<file path="src/rtl/inst_fetch.sv">
// Instruction fetch stage: writable program store, PC and a one-entry valid/ready output slot.
// Optional HALT_DETECT_EN: an all-ones word ends the program early instead of being issued.
module inst_fetch #(
  parameter int unsigned INST_W = 8,
  parameter int unsigned DEPTH  = 16,
  parameter int unsigned PC_W   = 4
) (
  input  logic              i_clk,
  input  logic              i_reset,
  input  logic              i_prog_we,
  input  logic [PC_W-1:0]   i_prog_addr,
  input  logic [INST_W-1:0] i_prog_data,
  input  logic [PC_W:0]     i_prog_len,
  input  logic              i_start,
  input  logic              i_redirect,
  input  logic [PC_W-1:0]   i_redirect_pc,
  output logic              o_inst_valid,
  input  logic              i_inst_ready,
  output logic [INST_W-1:0] o_inst_out,
  output logic [PC_W-1:0]   o_pc_out,
  output logic              o_busy,
  output logic              o_done
);

  typedef enum logic [1:0] {StIdle, StRun, StDrain, StDone} state_e;

  localparam logic [PC_W:0] LenMax = (PC_W+1)'(DEPTH);

  state_e              r_state, w_state_next;
  logic [INST_W-1:0]   r_mem [DEPTH];
  logic [PC_W:0]       r_pc, w_pc_next;
  logic [PC_W:0]       r_len, w_len_next;
  logic [INST_W-1:0]   r_inst, w_inst_next;
  logic [PC_W-1:0]     r_pc_out, w_pc_out_next;
  logic                r_valid, w_valid_next;
  logic                w_slot_free;
  logic                w_halt;
  logic [INST_W-1:0]   w_fetch_word;

  assign w_slot_free  = !r_valid || i_inst_ready;
  // pc < len <= DEPTH whenever the word is used, so the low bits always index in range
  assign w_fetch_word = r_mem[r_pc[PC_W-1:0]];

`ifdef HALT_DETECT_EN
  assign w_halt = (w_fetch_word == {INST_W{1'b1}});
`else
  assign w_halt = 1'b0;
`endif

  // Store is deliberately left out of reset; reset still blocks writes.
  always_ff @(posedge i_clk) begin
    if (!i_reset && i_prog_we && (r_state == StIdle)) begin
      r_mem[i_prog_addr] <= i_prog_data;
    end
  end

  always_ff @(posedge i_clk) begin
    if (i_reset) begin
      r_state  <= StIdle;
      r_pc     <= '0;
      r_len    <= '0;
      r_inst   <= '0;
      r_pc_out <= '0;
      r_valid  <= 1'b0;
    end else begin
      r_state  <= w_state_next;
      r_pc     <= w_pc_next;
      r_len    <= w_len_next;
      r_inst   <= w_inst_next;
      r_pc_out <= w_pc_out_next;
      r_valid  <= w_valid_next;
    end
  end

  always_comb begin
    w_state_next  = r_state;
    w_pc_next     = r_pc;
    w_len_next    = r_len;
    w_inst_next   = r_inst;
    w_pc_out_next = r_pc_out;
    w_valid_next  = r_valid;
    unique case (r_state)
      StIdle: begin
        if (i_start) begin
          w_pc_next    = '0;
          w_len_next   = (i_prog_len > LenMax) ? LenMax : i_prog_len;
          w_state_next = StRun;
        end
      end
      StRun: begin
        if (i_redirect) begin
          // An accepted word is already gone; an unaccepted one is flushed here.
          w_pc_next    = {1'b0, i_redirect_pc};
          w_valid_next = 1'b0;
        end else if (r_pc >= r_len) begin
          w_state_next = StDrain;
          if (w_slot_free) begin
            w_valid_next = 1'b0;
          end
        end else if (w_slot_free) begin
          if (w_halt) begin
            w_valid_next = 1'b0;
            w_state_next = StDrain;
          end else begin
            w_inst_next   = w_fetch_word;
            w_pc_out_next = r_pc[PC_W-1:0];
            w_valid_next  = 1'b1;
            w_pc_next     = r_pc + (PC_W+1)'(1);
          end
        end
      end
      StDrain: begin
        if (i_redirect) begin
          w_pc_next    = {1'b0, i_redirect_pc};
          w_valid_next = 1'b0;
          w_state_next = StRun;
        end else if (w_slot_free) begin
          w_valid_next = 1'b0;
          w_state_next = StDone;
        end
      end
      StDone: begin
        w_state_next = StIdle;
      end
      default: begin
        w_state_next = StIdle;
      end
    endcase
  end

  assign o_inst_valid = r_valid;
  assign o_inst_out   = r_inst;
  assign o_pc_out     = r_pc_out;
  assign o_busy       = (r_state == StRun) || (r_state == StDrain);
  assign o_done       = (r_state == StDone);

endmodule

</file>
<file path="config.mk">
export PLATFORM = ihp-sg13g2
export DESIGN_NAME = inst_fetch
export DESIGN_NICKNAME = d
export VERILOG_FILES = /design/src/rtl/inst_fetch.sv
export SDC_FILE = /design/constraint.sdc
export NUM_CORES = 1
export LEC_CHECK = 0
export ABC_CLOCK_PERIOD_IN_PS = 3100
export BUFFER_PORTS_ARGS = -buffer_cell sg13g2_buf_2
export CAP_MARGIN = 15
export CELL_PAD_IN_SITES_DETAIL_PLACEMENT = 0
export CELL_PAD_IN_SITES_GLOBAL_PLACEMENT = 2
export CORE_UTILIZATION = 45
export CTS_CLUSTER_SIZE = 6
export DETAILED_ROUTE_END_ITERATION = 16
export PLACE_DENSITY_LB_ADDON = 0.1
export REMOVE_ABC_BUFFERS = 1
export SLEW_MARGIN = 20
export SYNTH_ARGS = -nofsm -noshare
export SYNTH_HDL_FRONTEND = slang
export SYNTH_SLANG_ARGS = --single-unit
</file>
<file path="constraint.sdc">
create_clock -name i_clk -period 3.1 [get_ports i_clk]
set_input_delay 0.62 -clock i_clk [delete_from_list [all_inputs] [get_ports i_clk]]
set_output_delay 0.62 -clock i_clk [all_outputs]
set_load 0.005 [all_outputs]
</file>
==> results.toml, run 1 <==
[sta]
fin_crit_ns = 1.80
hold-worst-slack_ns = 0.302
tns_ns = 0
drv_slew = 0
maxSlewHeadroom_pct = 74.0
worstMarginPinSlew_ns = 0.653
setup_violations = 0
fin_crit_sh_pct = 58.1
hold_viol = 0
rsz0062_at_grt = "no"
drv_fanout = 1
max_freq_ghz = 0.555
clock_skew_ns = 0.00418

[synth]
yosysWarnings = 1
yosysSeqAreaShare_pct = 54.8
yosysTopAreaCell = "dfrbpq_1"
synthCells = 580
synth.area.top_cells = "dfrbpq_1 (55%), mux2_1 (18%), mux4_1 (8.4%)"
syn_area_um2 = 13700
synthFlopType = "dfrbpq_1"
synth_top_area_share_pct = 54.8
ys_types = 34
postSynthAreaPerCell_um2 = 23.6
synth_seq_cells = 153

[clocking]
cts_max_level = 5
hold_buffers = 0
cts.repair.resized = 0
numCtsBuffers = 49
cts_sinks = 153
cts_buffer_depth = 3
post-cts-setup-buffer-count = 0
path_clk_slew_ns = 0.03
clkLatencyLatePin_ns = 0.37
root_buffer = "buf_8"
cts_tree = "done"

[setup_path]
crit_path_end_kind = "primary output"
path_cells = "buf_1, nor2b_1, nor2_1, inv_1, buf_2"
r2r_slack_ns = 1.33
r2r_cells = 7
max_stage_delay_ns = 0.26
cp-start-kind = "register"
r2r_start = "r_pc[0]"
slowest_stage = "nor2b_1"
cp_top_family = "simple AND/OR/NAND/NOR gates"
critPathBufInv = 3
critical_path_class = "register to primary output"
path_max_fanout = 8
arrival_ns = 1.18
required_ns = 2.48
rr_endpoint = "o_inst_out[6]"

[global_routing]
globalRouteOverflowTotal = 0
antenna_found_initial = 0
grt_max_degree = 17
track_usage_pct = 7.67
grt_pass1_wl_um = 37700
grt_pass1_vias = 5163

[detailed_routing]
vias = 4773
wl_per_cell_um = 30.5
drtIter0Drc = 182
firstDrtPassIters = 4
detail-route-antenna-nets = 0
routed_wl_um = 24900
drcViolationCount = 0
routed_via_density = 5.84

[hold_path]
worstHoldPathType = "register to register"
min_from = "o_inst_out[0]"
holdPathStages = 2
holdPathEnd = "o_inst_out[0]"

[floorplan]
fp.dieH_um = 209
rows = 45
core_area_um2 = 29600
initial_core_util_pct = 46.3
taps = 0
fp.dieArea_um2 = 43800
io_pins = 42
die_w_um = 209

[power_and_ir_drop]
leakage_nw = 931
power_density_nw_per_um2 = 364
vdd_ir_drop_max_mv = 7.92

[cells_and_area]
fin_cells = 817
diodes = 0
final_area_um2 = 16300
final_util_pct = 55.2
nNetsFinal = 839
area_growth_pct = 19.4
drive_gt1_share_pct = 12.1

[placement]
globalplace.congestion = 0.501
dp_hpwl_um = 18600
port_buffers = 41
place_area_um2 = 14800
placed_cells = 761

[run_status]
outcome = "finished with violations"
failed_checks = "fanout limit"

[flow_run]
max_cap_violations = 0
## metal layers
layer   up-vias  global-route usage, %  wire length, um
Metal4        0                      0              107
Metal2     2205                   19.6            13900
Metal3       26                   12.0            10900
Metal1     2542                      -                -
Metal5        -                      0                0
## sequential cells by signal (all words and copies together), names as in the netlist
name,count
o_inst_valid,1
r_mem,128
o_pc_out,4
r_state,2
r_pc,5
r_len,5
o_inst_out,8
## final cells by class
type / count / area, um2
tie: 153 / 1110
clock inverter: 7 / 38.1
fill: 1557 / 13200
multi-input combinational: 355 / 5400
clock buffer: 49 / 1500
inverter: 15 / 83.5
sequential: 153 / 7500
timing repair buffer: 85 / 693
## cells in the final DEF (no fill, tap or decap), types with 3 or more instances in the layout
cell        n
mux2_1    136
nor3_1     13
inv_1      21
xnor2_1     3
a21oi_1    21
a21oi_2     4
buf_1      43
a221oi_1    4
nand3_1    15
nand2_1    15
a21o_1      4
or2_1       4
tiehi     153
o21ai_1    27
buf_8      33
mux4_1     30
nor2b_1    11
dfrbpq_1  153
or3_1       7
nor2_1     29
or4_1       3
a22oi_1     7
buf_2      42
nand2b_1   13
nand3b_1    3
buf_16     16
## worst max-delay path by stage
stage	start	end	cells past startpoint	slack, ns
2_1_floorplan	r_pc[0]	o_inst_out[4]	5	1.11
3_3_place_gp	i_prog_we	r_mem[12][1]	6	0.98
3_5_place_dp	i_prog_we	r_mem[10][4]	6	0.95
4_1_cts	r_state[0]	o_busy	5	1.29
5_1_grt	i_prog_we	r_mem[10][3]	6	1.16
6_report	r_state[0]	o_busy	5	1.30
## kinds of logic after synthesis
kind of cell / after synthesis / share of synthesized area [%]
muxes: 166 / 26.4
xor gates and xnor gates: 3 / 0.319
buffers and inverters: 71 / 5.65
AOI/OAI and AO/OA: 67 / 4.96
DFF: 153 / 54.8
other: 1 / 0.0531
and+or+nand+nor: 119 / 7.78
## worst reg2reg max path, delay by kind of cell, from the launching register on
family	cells	stage delay, ns
multiplexers	1	0.24
buffers and inverters	2	0.59
flip-flops	1	0.32
AND/OR/NAND/NOR	3	0.42
AO/OA/AOI/OAI	1	0.08
## stage by stage
stage	setup slack, ns	power (mW)
3_3_place_gp	0.979	3.74
5_1_grt	1.16	6.14
6_report	1.30	5.94
4_1_cts	1.29	5.98
2_1_floorplan	1.11	3.58
3_5_place_dp	0.954	3.75
## power breakdown
part | internal [mW] | switching (mW)
logic | 0.304 | 0.215
registers | 3.10 | 0.112
clock network | 1.54 | 0.677
total | 4.94 | 1.00
## cell usage after synthesis (13+ instances only)
master,instances
a21oi_1,21
buf_1,24
dfrbpq_1,153
inv_1,14
mux2_1,136
mux4_1,30
nand2_1,15
nand2b_1,13
nand3_1,15
nor2_1,29
nor3_1,13
o21ai_1,27
Note: power is estimated with default switching activity, not from simulation.
==> inputs of run 2 (changes only) <==
--- a/config.mk
+++ b/config.mk
@@ -5,7 +5,7 @@
 export SDC_FILE = /design/constraint.sdc
 export NUM_CORES = 1
 export LEC_CHECK = 0
-export ABC_CLOCK_PERIOD_IN_PS = 3100
+export ABC_CLOCK_PERIOD_IN_PS = 1800
 export BUFFER_PORTS_ARGS = -buffer_cell sg13g2_buf_2
 export CAP_MARGIN = 15
 export CELL_PAD_IN_SITES_DETAIL_PLACEMENT = 0
==> constraint.sdc (replaced) <==
create_clock -name i_clk -period 1.8 [get_ports i_clk]
set_input_delay 0.36 -clock i_clk [delete_from_list [all_inputs] [get_ports i_clk]]
set_output_delay 0.36 -clock i_clk [all_outputs]
set_load 0.005 [all_outputs]
==> results.toml, run 2 (same netlist as run 1, synthesis figures left out) <==
[global_routing]
antenna_found_initial = 0
metal4_usage_pct = 0
grt_util_metal2_pct = 19.7
track_usage_pct = 7.89
grt_pass1_vias = 5513
globalRouteOverflowTotal = 0
grt_max_degree = 17
grt_pass1_wl_um = 39100
grt_busiest_layer = "Metal2"
use_metal3_pct = 12.6

[sta]
drv_slew = 0
clock_skew_ns = 0.00458
hold_viol = 0
tns_ns = 0
setup_violations = 0
maxSlewHeadroom_pct = 83.6
fin_crit_sh_pct = 82.5
worstMarginPinSlew_ns = 0.410
max_freq_ghz = 0.673
drv_fanout = 1
rsz0062_at_grt = "no"
fin_crit_ns = 1.49

[floorplan]
taps = 0
core_area_um2 = 29600
io_pins = 42
rows = 45
initial_core_util_pct = 46.3
die_w_um = 209
fp.dieArea_um2 = 43800
fp.dieH_um = 209

[power_and_ir_drop]
pwr-share-seq_pct = 54.0
power_density_nw_per_um2 = 619
vdd_ir_drop_max_mv = 6.22
power.internal_mw = 8.52
combPwrFrac_pct = 8.9
finalPower_mw = 10.2
leakage_nw = 918
p_sw_mw = 1.73
p_clk_share_pct = 37.1
swShare_pct = 16.9

[cells_and_area]
area_growth_pct = 21.1
diodes = 0
fin_cells = 841
nFillCells = 1558
drive_gt1_share_pct = 13.8
regArea_um2 = 7500
final_area_um2 = 16600
top_register = "r_mem"
nNetsFinal = 863
mostFrequentLayoutCells = "dfrbpq_1 (153), tiehi (153), mux2_1 (136), buf_2 (56), buf_1 (50)"
multi_input_area_um2 = 5400
largest_reg_flops = 128

[setup_path]
required_ns = 2.04
rr_endpoint = "o_inst_out[4]"
critical_path_class = "register to register"
arrival_ns = 1.73
r2r_start = "r_pc[0]"
path_max_fanout = 8
crit_path_end_kind = "register"
cp-start-kind = "register"
r2r_cells = 7
r2r_slack_ns = 0.31

[placement]
port_buffers = 41
globalplace.congestion = 0.496
placed_cells = 785
place_area_um2 = 15000
dp_hpwl_um = 19400

[clocking]
cts_max_level = 5
hold_buffers = 0
cts_tree = "done"
numCtsBuffers = 49
post-cts-setup-buffer-count = 0
path_clk_slew_ns = 0.03
cts.repair.resized = 0
root_buffer = "buf_8"
cts_sinks = 153
clkLatencyLatePin_ns = 0.37
cts_buffer_depth = 3

[detailed_routing]
routed_wl_um = 25300
vias = 4874
detail-route-antenna-nets = 0
firstDrtPassIters = 4
wl_per_cell_um = 30.1
drcViolationCount = 0
drtIter0Drc = 120
routed_via_density = 5.80

[run_status]
failed_checks = "fanout limit"
outcome = "finished with violations"

[hold_path]
min_from = "i_reset"
holdPathEnd = "r_state[0]"
worstHoldPathType = "primary input to register"
holdPathStages = 2

[flow_run]
max_cap_violations = 0
run 2: changes by cell type in the layout (fill, tap and decap cells not counted):
cell	delta
buf_1	+7
buf_8	+2
buf_4	+1
buf_2	+14
run 2: routing by layer:
| metal | part of all wire [%] | routed length, um | vias up |
|---|---|---|---|
| Metal5 | 0 | 0 | - |
| Metal4 | 0.64 | 162 | 0 |
| Metal3 | 44 | 11200 | 37 |
| Metal2 | 55 | 14000 | 2244 |
| Metal1 | - | - | 2593 |
run 2: cell type report:
cell class / count / share of cell area [%]
Tie cell: 153 / 6.71
Inverter: 15 / 0.504
Clock inverter: 7 / 0.230
Multi-Input combinational cell: 355 / 32.6
Timing Repair Buffer: 109 / 5.63
Sequential cell: 153 / 45.3
Clock buffer: 49 / 9.08
run 2: through the flow:
step                util (%)  setup slack [ns]  hold slack (ns)
floorplan                  -            -0.194            0.279
global placement        50.8             0.207            0.296
detailed placement      50.8             0.197            0.302
CTS                     56.0             0.275            0.155
global route            56.0             0.164            0.158
finish                  56.0             0.314            0.174
run 2: worst max-delay path by stage:
stage	cells past startpoint	to	slack, ns	startpoint
after CTS	7	o_inst_out[6]	0.27	r_pc[0]
after detailed placement	6	r_mem[8][1]	0.20	i_reset
after global routing	7	o_inst_out[0]	0.16	r_pc[0]
final	7	o_inst_out[4]	0.31	r_pc[0]
after global placement	6	r_mem[8][3]	0.21	i_reset
after floorplan	5	o_inst_out[4]	-0.19	r_pc[0]
run 2: power groups by stage:
stage	logic (mW)	registers [mW]	clock network, mW
finish	0.911	5.53	3.80
global route	0.997	5.57	4.01
CTS	0.916	5.54	3.84
detailed placement	0.907	5.58	0
global placement	0.888	5.56	0
floorplan	0.646	5.52	0
run 2: critical path, stage by stage, from the launching register on:
cell and delay, ns:
dfrbpq_1 0.29, buf_8 0.17, buf_1 0.18, mux4_1 0.29, or3_1 0.15, o21ai_1 0.08
or4_1 0.14, a21oi_2 0.06
==> inputs of run 3 (changes only) <==
--- a/config.mk
+++ b/config.mk
@@ -5,7 +5,7 @@
 export SDC_FILE = /design/constraint.sdc
 export NUM_CORES = 1
 export LEC_CHECK = 0
-export ABC_CLOCK_PERIOD_IN_PS = 1800
+export ABC_CLOCK_PERIOD_IN_PS = 1400
 export BUFFER_PORTS_ARGS = -buffer_cell sg13g2_buf_2
 export CAP_MARGIN = 15
 export CELL_PAD_IN_SITES_DETAIL_PLACEMENT = 0
==> constraint.sdc (replaced) <==
create_clock -name i_clk -period 1.4 [get_ports i_clk]
set_input_delay 0.28 -clock i_clk [delete_from_list [all_inputs] [get_ports i_clk]]
set_output_delay 0.28 -clock i_clk [all_outputs]
set_load 0.005 [all_outputs]
==> results.toml, run 3 (same netlist as run 1, synthesis figures left out) <==
[run_status]
outcome = "finished with violations"
failed_checks = "fanout limit"

[cells_and_area]
nNetsFinal = 879
diodes = 0
drive_gt1_share_pct = 16.8
largest_reg_flops = 128
final_util_pct = 57.5
final_common_cell = "tiehi"
area_growth_pct = 24.4
top_register = "r_mem"
mostFrequentLayoutCells = "tiehi (153), dfrbpq_1 (152), mux2_1 (136), buf_2 (56), buf_8 (51)"

[power_and_ir_drop]
leakage_nw = 903
p_clk_share_pct = 37.0
vdd_ir_drop_max_mv = 4.01
power.internal_mw = 11.0
power_density_nw_per_um2 = 778
p_sw_mw = 2.24
combPwrFrac_pct = 9.2
swShare_pct = 16.9
pwr-share-seq_pct = 53.8

[clocking]
cts_tree = "done"
hold_buffers = 0
cts_max_level = 5
numCtsBuffers = 49
cts_sinks = 153
cts_buffer_depth = 3
path_clk_slew_ns = 0.02
root_buffer = "buf_8"
clkLatencyLatePin_ns = 0.37

[global_routing]
grt_max_degree = 17
antenna_found_initial = 0
track_usage_pct = 7.95
globalRouteOverflowTotal = 0
grt_pass1_wl_um = 39100
grt_pass1_vias = 5370

[setup_path]
critical_path.endpoint = "o_inst_out[1]"
r2r_start = "r_state[0]"
slowest_stage = "dfrbpq_1"
crit_path_end_kind = "register"
r2r_slack_ns = 0.09
r2r_cells = 7
arrival_ns = 1.55
required_ns = 1.64
rr_endpoint = "o_inst_out[1]"
cp-start-kind = "register"
path_max_fanout = 8
critical_path_class = "register to register"
crit_start = "r_state[0]"
path_cells = "nor2b_2, buf_1, nand3b_1, a21o_2, buf_2, o21ai_1, a21oi_1"
max_stage_delay_ns = 0.23

[detailed_routing]
wl_metal4_um = 201
vias = 4937
wl_metal3_um = 11500
drcViolationCount = 0
detail-route-antenna-nets = 0
drtIter0Drc = 225
routed_via_density = 5.76
wl_per_cell_um = 29.9
routed_wl_um = 25600
wl_metal2_um = 13900
firstDrtPassIters = 4

[sta]
worstMarginPinSlew_ns = 0.256
max_freq_ghz = 0.764
worst_slack_ns = 0.0903
setup_violations = 0
drv_slew = 0
hold_viol = 0
drv_fanout = 1
rsz0062_at_grt = "no"
fin_crit_ns = 1.31
maxSlewHeadroom_pct = 89.8
clock_skew_ns = 0.00372
fin_crit_sh_pct = 93.5

[floorplan]
io_pins = 42
taps = 0
die_w_um = 209
fp.dieArea_um2 = 43800
fp.dieH_um = 209
rows = 45
core_area_um2 = 29600
initial_core_util_pct = 46.3

[placement]
port_buffers = 41
dp_slack_ns = -0.0144
globalplace.congestion = 0.500
dp_hpwl_um = 19400

[hold_path]
worstHoldPathType = "primary input to register"
min_from = "i_prog_len[4]"

[flow_run]
max_cap_violations = 0
run 3: cell count changes in the layout (fill, tap and decap cells not counted), sizes merged:
cell  delta
buf     +16
run 3: per-layer routing:
layer | track usage (%) | share of wire, % | vias to the layer above
Metal5 | 0 | 0.016 | -
Metal4 | 0 | 0.79 | 2
Metal3 | 12.8 | 45 | 37
Metal2 | 19.7 | 54 | 2274
Metal1 | - | - | 2624
run 3: how the worst min path moves through the flow:
stage | to | slack [ns] | cells after the start
after floorplan | r_len[4] | 0.28 | 2
after global placement | o_inst_out[0] | 0.30 | 2
after detailed placement | o_pc_out[0] | 0.30 | 2
after CTS | r_len[4] | 0.11 | 3
after global routing | r_len[4] | 0.11 | 3
final | r_len[4] | 0.13 | 3
run 3: power by group through the flow:
stage / clock network (mW) / logic, mW / registers (mW)
2_1_floorplan: 0 / 0.830 / 7.10
3_3_place_gp: 0 / 1.18 / 7.15
3_5_place_dp: 0 / 1.19 / 7.17
4_1_cts: 4.94 / 1.20 / 7.12
5_1_grt: 5.14 / 1.32 / 7.17
6_report: 4.89 / 1.21 / 7.12
run 3: critical path, delay by kind of cell, from the launching register on:
kind                   cells  cell delay (ns)
AO/OA/AOI/OAI              3             0.46
AND/OR/NAND/NOR            2             0.28
flip-flops                 1             0.23
buffers and inverters      2             0.23
run 3: what timing repair did:
action,CTS,global route
setup endpoints to repair,6,23
resized for setup,2,9
setup buffers,0,7
hold endpoints to repair,0,0
pin swaps,0,1
run 3: cell type report:
cell class	count	area, um2
fill	1523	12600
inverter	15	83.5
sequential	153	7500
multi-input combinational	355	5430
clock buffer	49	1500
timing repair buffer	125	1350
tie	153	1110
clock inverter	7	38.1
run 3: per-stage QoR:
| step | instance area, um2 | std cells | total power [mW] | setup TNS [ns] | hold WS [ns] |
|---|---|---|---|---|---|
| global route | 17000 | 857 | 13.6 | 0 | 0.108 |
| floorplan | 14100 | 676 | 7.93 | -10.40 | 0.279 |
| global placement | 15400 | 794 | 8.33 | -0.0194 | 0.298 |
| CTS | 16900 | 850 | 13.3 | 0 | 0.110 |
| finish | 17000 | 857 | 13.2 | 0 | 0.128 |
| detailed placement | 15400 | 794 | 8.36 | -0.0737 | 0.299 |
